File: src/rtl/btn_event_pkg.sv
// Shared types and widths for the push-button gesture decoder.
package btn_event_pkg;

  localparam int unsigned TICK_CNT_W = 16;
  localparam int unsigned PRESC_W    = 32;

  typedef enum logic [2:0] {
    ST_IDLE      = 3'd0,
    ST_PRESSED   = 3'd1,
    ST_LONG_HELD = 3'd2,
    ST_WAIT_2ND  = 3'd3,
    ST_PRESSED2  = 3'd4
  } state_e;

  // States in which the button is physically down.
  function automatic logic is_held(input state_e s);
    return (s == ST_PRESSED) || (s == ST_LONG_HELD) || (s == ST_PRESSED2);
  endfunction

endpackage

File: src/rtl/button_event_decoder_tick_prescaler.sv
// Divides CLK_O down to a one-cycle timing tick; clear may seed one elapsed cycle.
module tick_prescaler
  import btn_event_pkg::*;
#(
  parameter logic [31:0] TICK_DIV = 32'd50000
) (
  input  logic CLK_O,
  input  logic XRST,
  input  logic clr_i,
  input  logic seed_i,
  output logic tick_c
);

  localparam logic [PRESC_W-1:0] LAST     = PRESC_W'(TICK_DIV - 32'd1);
  localparam logic [PRESC_W-1:0] SEED_VAL = (TICK_DIV > 32'd1) ? PRESC_W'(1) : PRESC_W'(0);

  logic [PRESC_W-1:0] presc_q, presc_d;

  assign tick_c = (presc_q == LAST);

  always_comb begin
    presc_d = presc_q;
    if (clr_i) begin
      presc_d = seed_i ? SEED_VAL : '0;
    end else if (tick_c) begin
      presc_d = '0;
    end else begin
      presc_d = presc_q + PRESC_W'(1);
    end
  end

  always_ff @(posedge CLK_O or negedge XRST) begin
    if (!XRST) presc_q <= '0;
    else       presc_q <= presc_d;
  end

endmodule

File: src/rtl/button_event_decoder.sv
// Classifies debounced press/release pulses into short, long(+repeat) and double gestures.
module button_event_decoder
  import btn_event_pkg::*;
#(
  parameter logic [31:0] TICK_DIV     = 32'd50000,
  parameter logic [15:0] LONG_TICKS   = 16'd800,
  parameter logic [15:0] DBL_TICKS    = 16'd300,
  parameter logic [15:0] REPEAT_TICKS = 16'd200
) (
  input  logic CLK_O,
  input  logic XRST,
  input  logic EN_I,
  input  logic PRESS_I,
  input  logic RELEASE_I,
  output logic SHORT_O,
  output logic LONG_O,
  output logic REPEAT_O,
  output logic DOUBLE_O,
  output logic HELD_O
);

  localparam int unsigned CMP_W = TICK_CNT_W + 1;
  // An edge-started interval already counts its sampling cycle; with TICK_DIV=1
  // that cycle is a whole tick.
  localparam logic [TICK_CNT_W-1:0] TICK_SEED =
    (TICK_DIV == 32'd1) ? TICK_CNT_W'(1) : TICK_CNT_W'(0);

  state_e                  state_q, state_d;
  logic [TICK_CNT_W-1:0]   ticks_q, ticks_d;
  logic                    short_q, short_d, long_q, long_d;
  logic                    repeat_q, repeat_d, double_q, double_d;
  logic                    held_q, held_d;
  logic                    clr_c, seed_c, tick_c;
  logic                    press_c, release_c;
  logic [CMP_W-1:0]        ticks_inc_c;
  logic                    long_hit_c, dbl_hit_c, rep_hit_c;

  tick_prescaler #(.TICK_DIV(TICK_DIV)) u_presc (
    .CLK_O  (CLK_O),
    .XRST   (XRST),
    .clr_i  (clr_c),
    .seed_i (seed_c),
    .tick_c (tick_c)
  );

  // Simultaneous press and release is a protocol violation and is dropped.
  assign press_c   = PRESS_I & ~RELEASE_I;
  assign release_c = RELEASE_I & ~PRESS_I;

  assign ticks_inc_c = CMP_W'(ticks_q) + CMP_W'(1);
  assign long_hit_c  = tick_c && (ticks_inc_c >= CMP_W'(LONG_TICKS));
  assign dbl_hit_c   = tick_c && (ticks_inc_c >= CMP_W'(DBL_TICKS));
  assign rep_hit_c   = tick_c && (ticks_inc_c >= CMP_W'(REPEAT_TICKS));

  // Next-state, timer control and pulse decode.
  always_comb begin
    state_d  = state_q;
    clr_c    = 1'b0;
    seed_c   = 1'b0;
    short_d  = 1'b0;
    long_d   = 1'b0;
    repeat_d = 1'b0;
    double_d = 1'b0;
    if (!EN_I) begin
      state_d = ST_IDLE;
      clr_c   = 1'b1;
    end else begin
      case (state_q)
        ST_IDLE: begin
          if (press_c) begin
            state_d = ST_PRESSED;
            clr_c   = 1'b1;
            seed_c  = 1'b1;
          end
        end
        ST_PRESSED: begin
          if (release_c) begin
            state_d = ST_WAIT_2ND;
            clr_c   = 1'b1;
            seed_c  = 1'b1;
          end else if (long_hit_c) begin
            state_d = ST_LONG_HELD;
            long_d  = 1'b1;
            clr_c   = 1'b1;
          end
        end
        ST_LONG_HELD: begin
          if (release_c) begin
            state_d = ST_IDLE;
            clr_c   = 1'b1;
            seed_c  = 1'b1;
          end else if (rep_hit_c) begin
            repeat_d = 1'b1;
            clr_c    = 1'b1;
          end
        end
        ST_WAIT_2ND: begin
          if (press_c) begin
            state_d = ST_PRESSED2;
            clr_c   = 1'b1;
            seed_c  = 1'b1;
          end else if (dbl_hit_c) begin
            state_d = ST_IDLE;
            short_d = 1'b1;
            clr_c   = 1'b1;
          end
        end
        ST_PRESSED2: begin
          if (release_c) begin
            state_d  = ST_IDLE;
            double_d = 1'b1;
            clr_c    = 1'b1;
            seed_c   = 1'b1;
          end
        end
        default: begin
          state_d = ST_IDLE;
          clr_c   = 1'b1;
        end
      endcase
    end
  end

  // Saturating tick counter, restarted with the prescaler.
  always_comb begin
    ticks_d = ticks_q;
    if (clr_c) begin
      ticks_d = seed_c ? TICK_SEED : '0;
    end else if (tick_c && (ticks_q != '1)) begin
      ticks_d = ticks_q + TICK_CNT_W'(1);
    end
  end

  assign held_d = is_held(state_d);

  always_ff @(posedge CLK_O or negedge XRST) begin
    if (!XRST) begin
      state_q  <= ST_IDLE;
      ticks_q  <= '0;
      short_q  <= 1'b0;
      long_q   <= 1'b0;
      repeat_q <= 1'b0;
      double_q <= 1'b0;
      held_q   <= 1'b0;
    end else begin
      state_q  <= state_d;
      ticks_q  <= ticks_d;
      short_q  <= short_d;
      long_q   <= long_d;
      repeat_q <= repeat_d;
      double_q <= double_d;
      held_q   <= held_d;
    end
  end

  assign SHORT_O  = short_q;
  assign LONG_O   = long_q;
  assign REPEAT_O = repeat_q;
  assign DOUBLE_O = double_q;
  assign HELD_O   = held_q;

endmodule
File: config.mk
export PLATFORM = ihp-sg13g2
export DESIGN_NAME = button_event_decoder
export DESIGN_NICKNAME = d
export VERILOG_FILES = /design/src/rtl/btn_event_pkg.sv /design/src/rtl/button_event_decoder_tick_prescaler.sv /design/src/rtl/button_event_decoder.sv
export SDC_FILE = /design/constraint.sdc
export NUM_CORES = 1
export LEC_CHECK = 0
export ABC_AREA = 1
export CAP_MARGIN = 20
export CORE_MARGIN = 20
export CORE_UTILIZATION = 58
export CTS_CLUSTER_SIZE = 7
export DETAILED_ROUTE_END_ITERATION = 8
export DONT_BUFFER_PORTS = 1
export GPL_ROUTABILITY_DRIVEN = 0
export PLACE_DENSITY = 0.77
export SETUP_SLACK_MARGIN = 0.5
export SYNTH_ARGS = -nofsm -noshare
export SYNTH_HDL_FRONTEND = slang
export SYNTH_SLANG_ARGS = --single-unit
File: constraint.sdc
create_clock -name CLK_O -period 2.57 [get_ports CLK_O]
set_input_delay 0.1285 -clock CLK_O [delete_from_list [all_inputs] [get_ports CLK_O]]
set_output_delay 0.1285 -clock CLK_O [all_outputs]
set_load 0.01 [all_outputs]
# == Word-level counts from Yosys, hierarchy flattened ==
# Index checks and enable logic that the tools add are counted.
# totals
inputBits,5
ff_bits,56
out_inout_bits,5
elab_cells,74
# op_classes
eq_ne,9
n_addsub,3
n_bitwise,4
order_cmp,3
mux,36
n_reduce_logical,11
# ops
op,n
$mux W32,2
$add A32 B1 Y32 const B,1
$eq A32 B16 Y1 const B,1
$mux W16,2
$mux W1,22
$mux W3,7
$add A16 B1 Y17 const B,1
$ge A17 B10 Y1 const B,1
$ge A17 B8 Y1 const B,1
$ge A17 B9 Y1 const B,1
$add A16 B1 Y16 const B,1
$ne A16 B16 Y1 const B,1
$pmux W3 S4,1
$eq A3 B2 Y1 const B,3
$eq A3 B1 Y1 const B,2
$eq A3 B3 Y1 const B,2
$pmux W1 S5,1
$logic_and A1 B1 Y1,4
$reduce_or A2 Y1,2
$logic_not A3 Y1,1
$reduce_or A3 Y1,1
$and A1 B1 Y1,2
$logic_or A1 B1 Y1,2
$not A1 Y1,2
other kinds (2),2

# == Logic depth before layout (Yosys ltp) ==
# Gate-level depths: netlist of run 1.
# depth
ltp_word,10
mapped_depth,22

# == Hierarchy ==
# A second synthesis of run 1 with hierarchy kept.
# hier_totals
hier_cells,361
area_unflattened_um2,5372.4
# modules_own_cells
module,cells_per_inst,area_per_inst_um2,n_inst
tick_prescaler,177,2774.2,1
button_event_decoder,184,2598.2,1

# == Worst setup path after synthesis of run 1 ==
# OpenSTA, ideal clock, no wires.
# synth_path
kind,reg2reg
startpoint,register u_presc.presc_q[0]
endpoint,register u_presc.presc_q[31]
n_path_buf,0
required_ns,2.451
stages_incl_launch_ff,15
t_arrival_ns,2.064
setup_ns,0.119
slack_ns,0.388
path_cell_list,dfrbpq_1 > nand2_2 > nor3_2 > nand4_1 > nor3_2 > nand4_1 > nor3_2 > nand4_1 > nor3_2 > nand4_1 > nor3_2 > nand3_1 > nand2_1 > nand2_1 > nor2b_2
# synth_between
elab_chain_cells,7
# synth_lines
element,line_no,rtl
start: declaration,button_event_decoder_tick_prescaler.sv:17,"logic [PRESC_W-1:0] presc_q, presc_d;"
start signal: assignment,button_event_decoder_tick_prescaler.sv:34,else presc_q <= presc_d;
"parallel branches: the longest is 6 deep, another holds $add A32 B1 Y32",--,
$mux W32 (*),button_event_decoder_tick_prescaler.sv:23,if (clr_i) begin
via u_presc.presc_d[31],button_event_decoder_tick_prescaler.sv:17,
# Mark *: on every way through the listed nets, which the timed path passes.
# A chain may end at the register's enable or synchronous reset.

# == Worst setup path in the final report of run 1 ==
# layout_path
startpoint,register u_presc.presc_q[1]
endpoint,register u_presc.presc_q[9]
# Same word-level chain as after synthesis.

==> results of run 1 <==
-- cell usage in the layout, fill, tap and decap left out, drive strengths merged --
master         n
a21oi         30
and2           2
and3           2
and4           1
buf          105
dfrbpq        56
dlygate4sd3    4
inv           57
nand2         36
nand2b         5
nand3         11
nand3b         2
nand4         12
nor2          69
nor2b         12
nor3          35
nor4           8
o21ai          5
xnor2         19
xor2           4
-- per-stage QoR --
step,cells,util (%),area (um2),hold WS [ns]
global placement,376,62.6,5480,0.242
detailed placement,376,62.6,5480,0.236
floorplan,372,-,5460,0.223
finish,475,79.3,6940,0.0458
CTS,448,70.4,6160,0.00659
global route,475,79.3,6940,0.0155
-- worst paths after layout --
check,endpoint,depth (start not counted),from
max,u_presc.presc_q[9],25,u_presc.presc_q[1]
min,HELD_O,2,EN_I
max reg2reg,u_presc.presc_q[9],25,u_presc.presc_q[1]
min reg2reg,u_presc.presc_q[2],2,u_presc.presc_q[2]
max in group asynchronous,u_presc.presc_q[7],1,XRST
min in group asynchronous,u_presc.presc_q[30],1,XRST
-- cells by family after synthesis --
logic type      Yosys count
xor+xnor                 23
compound gates           35
simple gates            195
buf+inv                  63
flops                    56
-- critical path: cells and delay by family, from the launching register on --
| family | cells | cell delay, ns |
|---|---|---|
| buffers and inverters | 18 | 1.33 |
| and+or+nand+nor | 6 | 0.62 |
| DFF | 1 | 0.21 |
| AOI/OAI and AO/OA | 1 | 0.07 |
-- synthesized netlist by cell type, drive strengths merged (2+ instances only) --
cell / count / area, um2
and3: 2 / 25.4
a21oi: 30 / 272
nand2b: 5 / 45.4
xor2: 4 / 58.1
nand3: 11 / 99.8
nor3: 35 / 354
nor2b: 12 / 112
dfrbpq: 56 / 2740
inv: 57 / 312
o21ai: 5 / 45.4
xnor2: 19 / 276
nand4: 12 / 131
buf: 6 / 49.0
nand2: 36 / 269
and2: 2 / 18.1
nor4: 8 / 87.1
nand3b: 2 / 25.4
nor2: 69 / 504
-- routing by layer --
layer | track usage [%] | share of wire (%) | vias up
Metal1 | - | - | 1448
Metal5 | 0 | 0 | -
Metal3 | 9.72 | 37 | 160
Metal2 | 18.8 | 54 | 1357
Metal4 | 0.344 | 9.1 | 0
-- cell type report --
type / instances / area, um2
fill: 322 / 1810
clock buffer: 15 / 174
sequential: 56 / 2750
inverter: 57 / 332
timing repair buffer: 94 / 1060
multi-input combinational: 253 / 2620
-- power groups by stage --
stage / sequential, mW / clock [mW] / combinational (mW)
after floorplan: 1.20 / 0 / 0.0283
final: 1.19 / 0.346 / 0.112
after global placement: 1.21 / 0 / 0.0350
after detailed placement: 1.20 / 0 / 0.0361
after CTS: 1.19 / 0.356 / 0.0461
after global routing: 1.18 / 0.390 / 0.117
-- registers in the layout, summed over array words and instances, names as in the netlist --
signal           cells
u_presc.presc_q     32
ticks_q             16
state_q              3
DOUBLE_O             1
HELD_O               1
LONG_O               1
REPEAT_O             1
SHORT_O              1
-- repair_timing --
item / in CTS / in global routing
hold buffers: 2 / 3
resized for setup: 20 / 80
setup buffers: 55 / 24
pin swaps: 14 / 18
endpoints found under the hold margin: 4 / 13
setup endpoints to repair: 50 / 51
==> key figures, run 1 <==
Status
  • Status: complete, but fails checks
  • Failing checks: max-fanout violations

STA
  • Worst rel slew slack: 85.9%
  • RSZ-0062 raised after global routing: true
  • FMAX: 0.430 GHz
  • # setup viols final: 0
  • Pins over their fanout limit: 2
  • Skew final: 0.00649 ns
  • Slew @ Worst Pin: 0.353 ns
  • Setup WS post-layout: 0.244 ns
  • Final hold violations: 0
  • Crit path time final: 2.33 ns
  • Final TNS setup: 0 ns
  • Fin crit share: 90.5%
  • Slew Limit Fails: 0

Die
  • I/O pin count: 10
  • Die height: 137 um
  • Die Wd: 137 um
  • Rows: 24
  • CORE AREA: 0.00875 mm2
  • Area of the die: 0.0187 mm2
  • Tap Count: 0
  • Starting Density: 62.2%

Synthesis
  • Syn Nets: 377
  • Simple-gate share of the synthesized area: 31.0%
  • Cell variety after synth: 25
  • Mux cell area share after synthesis: 0%
  • Synthesized area per cell: 14.6 um2
  • Synth warn: 1
  • Xor and xnor area share after synthesis: 6.14%
  • Sequential area share after synthesis: 50.4%
  • Register bit total from synthesis: 56
  • Instance count of the mapped netlist: 372
  • Main combinational cell family by area after synthesis: simple AND/OR/NAND/NOR gates
  • Compound-Gate Fraction of Synth Area: 5.84%
  • Cell area after synthesis: 0.00544 mm2
  • Main flop type after synthesis: dfrbpq_1

Routing
  • Initial DRC count: 266
  • DR WL Metal3: 4.11 mm
  • Via density: 6.24
  • DR DRC count: 0
  • Drt wl/cell: 23.5 um
  • DRT Pass-1 Iters: 5
  • ANT nets after route: 0
  • Wl on Metal2: 6.05 mm
  • Routed WL: 11.2 mm
  • DR WL Metal4: 1.02 mm
  • Vias: 2965

Power and ir drop
  • Clk pwr share: 21.1%
  • VDD IR max: 2210 uV
  • Part of the total power dissipated in combinational logic: 6.8%
  • Sequential power share: 72.1%
  • P_int: 1.39 mW
  • P_sw: 250 uW
  • LEAKAGE: 165 nW
  • Final Total Pwr: 1.64 mW
  • Sw Ratio: 15.2%
  • Pwr Density: 237 mW/mm2

Placed design
  • Place WS: 0.124 ns
  • Hpwl dp: 5.64 mm
  • Input/output buffers: 0

Critical path
  • R2R Setup Slk: 0.24 ns
  • Largest fanout on the critical path: 3
  • Slowest CP cell: dfrbpq_2
  • Critical Path RT: 2.69 ns
  • Cell mode on critical path: buf_1
  • Type of the worst setup path: register to register
  • Slowest stage delay, CP: 0.21 ns
  • Crit. End Element: register
  • Worst setup SP type: register
  • Critical Path AT: 2.45 ns

Cells and area
  • N_diodes: 0
  • Final net count: 476
  • Share of layout cells above drive strength 1: 22.3%
  • Area grow syn2layout: 27.5%

Global route
  • Largest net degree at the start of global routing: 55
  • Global route overflow: 0
  • First-pass GRT wire length: 15.1 mm
  • Initial antenna violation count: 0
  • Vias in the first global route: 2622
  • Gr usage total: 6.90%

Clock network
  • Clock root buffer: buf_4
  • TritonCTS buffer count: 9
  • Maximum clock path buffer count: 2
  • H-tree levels: 3
  • Worst-Skew Late Latency: 0.24 ns
  • CTS tree: done
  • Clk slew on worst S/H paths: 0.05 ns
  • Sink Count: 56

Worst hold path
  • HP Class: input pin to register

Run
  • Max Cap Violations: 0
No activity file was read; power rests on OpenSTA's default activity.
==> run 2, diff against run 1 <==
--- a/config.mk
+++ b/config.mk
@@ -14,7 +14,7 @@
 export DONT_BUFFER_PORTS = 1
 export GPL_ROUTABILITY_DRIVEN = 0
 export PLACE_DENSITY = 0.77
-export SETUP_SLACK_MARGIN = 0.5
+export SETUP_SLACK_MARGIN = 0.3
 export SYNTH_ARGS = -nofsm -noshare
 export SYNTH_HDL_FRONTEND = slang
 export SYNTH_SLANG_ARGS = --single-unit
==> key figures, run 2 (synthesized netlist as in run 1, its figures left out) <==
Global route
  • First-pass GRT wire length: 13.5 mm (-11%)
  • Largest net degree at the start of global routing: 57 (+3.6%)
  • Vias in the first global route: 2374 (-9.5%)
  • Global route overflow: 0 (unchanged)
  • Gr usage total: 6.02% (-0.88 points)
  • Initial antenna violation count: 0 (unchanged)

STA
  • RSZ-0062 raised after global routing: true
  • Slew Limit Fails: 0 (unchanged)
  • Final hold violations: 13 (+13)
  • Worst rel slew slack: 88.5% (+2.6 points)
  • Crit path time final: 2.25 ns (-0.0729 ns)
  • Slew @ Worst Pin: 0.287 ns (-0.0658 ns)
  • Pins over their fanout limit: 0 (-2)
  • # setup viols final: 0 (unchanged)
  • Skew final: 0.00351 ns (-0.00298 ns)
  • Fin crit share: 87.7% (-2.8 points)
  • FMAX: 0.444 GHz (+3.2%)
  • Final TNS setup: 0 ns (unchanged)
  • Final hold slack: -0.00555 ns (-0.0513 ns)

Routing
  • Initial DRC count: 136 (-49%)
  • Routed WL: 8.44 mm (-25%)
  • ANT nets after route: 0 (unchanged)
  • Via density: 6.03 (-3.3%)
  • Drt wl/cell: 20.4 um (-13%)
  • DR DRC count: 0 (unchanged)
  • Vias: 2492 (-16%)
  • DRT Pass-1 Iters: 4 (-1)

Die
  • Starting Density: 62.2% (unchanged)
  • Area of the die: 0.0187 mm2 (unchanged)
  • CORE AREA: 0.00875 mm2 (unchanged)
  • Rows: 24 (unchanged)
  • Die Wd: 137 um (unchanged)
  • Tap Count: 0 (unchanged)
  • I/O pin count: 10 (unchanged)
  • Die height: 137 um (unchanged)

Cells and area
  • N_diodes: 0 (unchanged)
  • Post-route cell area: 0.00589 mm2 (-15%)
  • Final net count: 420 (-12%)
  • Most frequent cells in the layout: nor2_1 (66), dfrbpq_1 (53), inv_1 (53)
  • Largest reg by FF count: u_presc.presc_q
  • Area grow syn2layout: 8.24%
  • Max FFs per register: 32 (unchanged)
  • Commonest non-fill, non-tap cell in the layout: nor2_1
  • Finished Layout Cells: 413 (-13%)
  • Share of layout cells above drive strength 1: 9.20% (-13 points)
  • Fill count: 413 (+28%)
  • Top Registers: u_presc.presc_q (32), ticks_q (16), state_q (3)

Critical path
  • Worst setup SP type: register
  • Critical Path RT: 2.69 ns (about the same)
  • R2r endpoint: u_presc.presc_q[31]
  • R2R Setup Slk: 0.32 ns (+0.07 ns)
  • CP Cell Sequence: nand2_2 > nor3_2 > nand4_1 > nor3_2 > nand4_1 > nor3_2 > nand4_1 > nor3_2 > nand4_1 > nor3_2 > buf_1 > nand4_1 > nand2_1 > nor2b_2
  • Worst r2r path cells: 14 (-44%)
  • Critical Path AT: 2.38 ns (-0.07 ns)
  • Reg2reg start: u_presc.presc_q[0]
  • Crit. End Element: register
  • Type of the worst setup path: register to register
  • Largest fanout on the critical path: 4 (+1)
  • Slowest CP cell: dfrbpq_2
  • Slowest stage delay, CP: 0.21 ns (about the same)

Clock network
  • Worst-Skew Late Latency: 0.23 ns (about the same)
  • Maximum clock path buffer count: 2 (unchanged)
  • CTS tree: done
  • Clk slew on worst S/H paths: 0.05 ns (about the same)
  • H-tree levels: 3 (unchanged)
  • Sink Count: 56 (unchanged)
  • TritonCTS buffer count: 9 (unchanged)
  • Clock root buffer: buf_4

Placed design
  • Post-Place Cell Area: 0.00551 mm2 (+0.50%)
  • Placed cell count: 381 (+1.3%)
  • Hpwl dp: 5.77 mm (+2.3%)
  • Input/output buffers: 0 (unchanged)

Power and ir drop
  • Final Total Pwr: 1.54 mW (-6.4%)
  • Pwr Density: 261 mW/mm2 (+10%)
  • VDD IR max: 2370 uV (+6.8%)
  • LEAKAGE: 209 nW (+27%)

Status
  • Failing checks: negative hold slack
  • Status: complete, but fails checks

Run
  • Max Cap Violations: 0 (unchanged)

Worst hold path
  • HP Class: input pin to async pin
-- run 2: cell count changes in the layout (fill, tap and decap cells not counted), moves of 5 or more --
cell / change
buf_16: -6
nor2_1: +24
buf_8: -5
buf_1: -45
nor3_2: -17
nor2_2: -24
nor3_1: +17
-- run 2: area by class of cell --
type	instances	area (um2)	share of cell area [%]
Clock buffer	9	131	2.22
Inverter	57	321	5.45
Multi-Input combinational cell	253	2370	40.3
Sequential cell	56	2750	46.7
Timing Repair Buffer	38	316	5.36
-- run 2: repair_timing --
action / 4_1_cts / 5_1_grt
endpoints found under the hold margin: 1 / 4
hold buffers: 1 / 1
pin swaps: 3 / 15
endpoints found under the setup margin: 47 / 48
gates resized for setup: 9 / 10
setup buffers: 3 / 18
-- run 2: how the worst max path moves through the flow --
| stage | depth (start not counted) | end | startpoint | slack, ns |
|---|---|---|---|---|
| 3_5_place_dp | 22 | u_presc.presc_q[22] | ticks_q[0] | 0.05 |
| 5_1_grt | 14 | u_presc.presc_q[31] | u_presc.presc_q[0] | 0.15 |
| 2_1_floorplan | 14 | u_presc.presc_q[31] | u_presc.presc_q[0] | 0.39 |
| 4_1_cts | 23 | u_presc.presc_q[12] | ticks_q[0] | 0.31 |
| 6_report | 14 | u_presc.presc_q[31] | u_presc.presc_q[0] | 0.32 |
| 3_3_place_gp | 22 | u_presc.presc_q[26] | ticks_q[0] | 0.18 |
-- run 2: power breakdown --
part | total (mW) | switching, mW | internal (mW)
Clock | 0.303 | 0.174 | 0.129
Combinational | 0.0477 | 0.0288 | 0.0189
Sequential | 1.19 | 0.00427 | 1.18
-- run 2: routing by layer --
metal	up-vias	track usage, %	wire length, um
Metal1	1326	-	-
Metal2	1102	15.0	4500
Metal3	64	9.70	3620
Metal4	0	0	316
Metal5	-	0	0
-- run 2: metrics by stage --
step           hold slack (ns)  utilization, %  setup slack (ns)
6_report              -0.00555            67.3             0.317
5_1_grt                0.00123            67.3             0.150
4_1_cts                0.00756            65.2             0.309
3_5_place_dp             0.236            63.0            0.0525
3_3_place_gp             0.237            63.0             0.181
2_1_floorplan            0.223               -             0.388
-- run 2: critical path, delay by kind of cell (launching register included) --
family                 cells  cell delay, ns
buffers and inverters      1            0.13
AND/OR/NAND/NOR           13            1.81
flip-flops                 1            0.21
==> run 3, diff against run 2 <==
--- a/config.mk
+++ b/config.mk
@@ -7,6 +7,7 @@
 export LEC_CHECK = 0
 export ABC_AREA = 1
 export CAP_MARGIN = 20
+export CORE_ASPECT_RATIO = 1.4
 export CORE_MARGIN = 20
 export CORE_UTILIZATION = 58
 export CTS_CLUSTER_SIZE = 7
==> key figures, run 3 (synthesized netlist as in run 1, its figures left out) <==
Status
  • Status: complete, but fails checks
  • Failing checks: max-fanout violations

Worst hold path
  • Worst Hold Launch: EN_I
  • HP Class: input pin to register

Die
  • Rows: 29 (+21%)
  • Tap Count: 0 (unchanged)
  • Area of the die: 0.0188 mm2 (+0.58%)
  • CORE AREA: 0.00894 mm2 (+2.2%)
  • I/O pin count: 10 (unchanged)
  • Starting Density: 60.8% (-1.3 points)
  • Die height: 155 um (+13%)
  • Die Wd: 122 um (-11%)

Routing
  • Drt wl/cell: 20.8 um (+1.6%)
  • Vias: 2571 (+3.2%)
  • ANT nets after route: 0 (unchanged)
  • Initial DRC count: 171 (+26%)
  • Routed WL: 8.82 mm (+4.6%)
  • DR DRC count: 0 (unchanged)
  • DRT Pass-1 Iters: 4 (unchanged)
  • Via density: 6.05 (+0.26%)

Clock network
  • H-tree levels: 3 (unchanged)
  • CTS tree: done
  • Sink Count: 56 (unchanged)
  • Clk slew on worst S/H paths: 0.05 ns (about the same)
  • Clock root buffer: buf_4
  • TritonCTS buffer count: 9 (unchanged)
  • Maximum clock path buffer count: 2 (unchanged)
  • Worst-Skew Late Latency: 0.24 ns (about the same)

Critical path
  • R2R Setup Slk: 0.36 ns (+0.04 ns)
  • Crit. End Element: register
  • CP Cell Sequence: nand2_2 > nor3_2 > nand4_1 > nor3_2 > nand4_1 > nor3_2 > nand4_1 > nor3_2 > nand4_1 > nor3_2 > nand3_1 > nand2_1 > nand2_2 > nor2b_2
  • Largest fanout on the critical path: 4 (unchanged)
  • Reg2reg start: u_presc.presc_q[0]
  • Slowest CP cell: dfrbpq_2
  • Critical Path AT: 2.33 ns (-0.05 ns)
  • Type of the worst setup path: register to register
  • Setup crit start: u_presc.presc_q[0]
  • Cell mode on critical path: nor3_2
  • Slowest stage delay, CP: 0.20 ns (about the same)
  • Worst setup SP type: register
  • Critical Path RT: 2.69 ns (about the same)

Placed design
  • Post-Place Cell Area: 0.00550 mm2 (-0.26%)
  • Placed cell count: 379 (-0.52%)
  • Input/output buffers: 0 (unchanged)
  • Hpwl dp: 5.95 mm (+3.1%)

Power and ir drop
  • VDD IR max: 2290 uV (-3.2%)
  • Pwr Density: 257 mW/mm2 (-1.8%)
  • LEAKAGE: 207 nW (-1.0%)

STA
  • Skew final: 0.00671 ns (+0.00321 ns)
  • Fin crit share: 86.2% (-1.5 points)
  • Pins over their fanout limit: 4 (+4)
  • Final hold violations: 0 (-13)
  • FMAX: 0.451 GHz (+1.7%)
  • # setup viols final: 0 (unchanged)
  • RSZ-0062 raised after global routing: true
  • Worst rel slew slack: 73.0% (-15 points)
  • Crit path time final: 2.21 ns (-0.0383 ns)
  • Slew @ Worst Pin: 0.676 ns (+0.389 ns)
  • Slew Limit Fails: 0 (unchanged)

Global route
  • First-pass GRT wire length: 13.8 mm (+2.7%)
  • Largest net degree at the start of global routing: 57 (unchanged)
  • Initial antenna violation count: 0 (unchanged)
  • Vias in the first global route: 2368 (-0.25%)
  • Global route overflow: 0 (unchanged)
  • Gr usage total: 6.49% (+0.46 points)

Cells and area
  • Final Core Density: 67.7% (+0.44 points)
  • Max FFs per register: 32 (unchanged)
  • Largest reg by FF count: u_presc.presc_q
  • Seq. cell area: 0.00275 mm2 (+0.13%)
  • Top Registers: u_presc.presc_q (32), ticks_q (16), state_q (3)
  • Area grow syn2layout: 11.3%
  • N_diodes: 0 (unchanged)
  • Most frequent cells in the layout: nor2_1 (64), inv_1 (52), dfrbpq_1 (51)
  • Area of the multi-input gates: 0.00242 mm2 (+1.9%)
  • Post-route cell area: 0.00606 mm2 (+2.9%)
  • Share of layout cells above drive strength 1: 12.7% (+3.5 points)
  • Final net count: 432 (+2.9%)
  • Finished Layout Cells: 425 (+2.9%)
  • Fill count: 441 (+6.8%)
  • Commonest non-fill, non-tap cell in the layout: nor2_1

Run
  • Max Cap Violations: 0 (unchanged)
-- run 3: area by class of cell --
cell class                      instances  share of cell area (%)
Sequential cell                        56                    45.4
Multi-Input combinational cell        253                    39.9
Timing Repair Buffer                   50                    7.16
Inverter                               57                    5.33
Clock buffer                            9                    2.16
-- run 3: stage by stage --
step	setup TNS [ns]	total power, mW	worst slack, ns	hold WS [ns]
detailed placement	-0.334	1.24	-0.0721	0.238
finish	0	1.56	0.355	0.0197
global placement	0	1.24	0.140	0.248
floorplan	0	1.23	0.388	0.223
global route	0	1.60	0.208	0.0260
CTS	0	1.54	0.289	0.00134
-- run 3: worst paths after layout --
check / endpoint / depth (start not counted)
max: u_presc.presc_q[31] / 14
min: HELD_O / 2
max reg2reg: u_presc.presc_q[31] / 14
min reg2reg: ticks_q[15] / 2
max in group asynchronous: ticks_q[11] / 1
min in group asynchronous: u_presc.presc_q[25] / 1
-- run 3: critical path: cells and delay by family (launching register included) --
kind | cells | cell delay [ns]
flip-flops | 1 | 0.20
AND/OR/NAND/NOR | 14 | 1.90
-- run 3: repair_timing --
item                                   in CTS  in global routing
setup endpoints to repair                  47                 49
setup buffers                               7                 25
endpoints found under the hold margin       1                 26
pin swaps                                   7                 18
hold buffers                                1                  4
resized for setup                          10                 25
-- run 3: power breakdown --
part	internal [mW]	switching, mW
combinational	0.0214	0.0405
clock	0.129	0.177
sequential	1.18	0.00362
total	1.33	0.221
-- run 3: layer usage --
layer	share of wire [%]	track usage [%]	wire, um
Metal2	59	18.1	5220
Metal3	36	8.80	3180
Metal4	4.7	0	416
Metal5	0	0	0
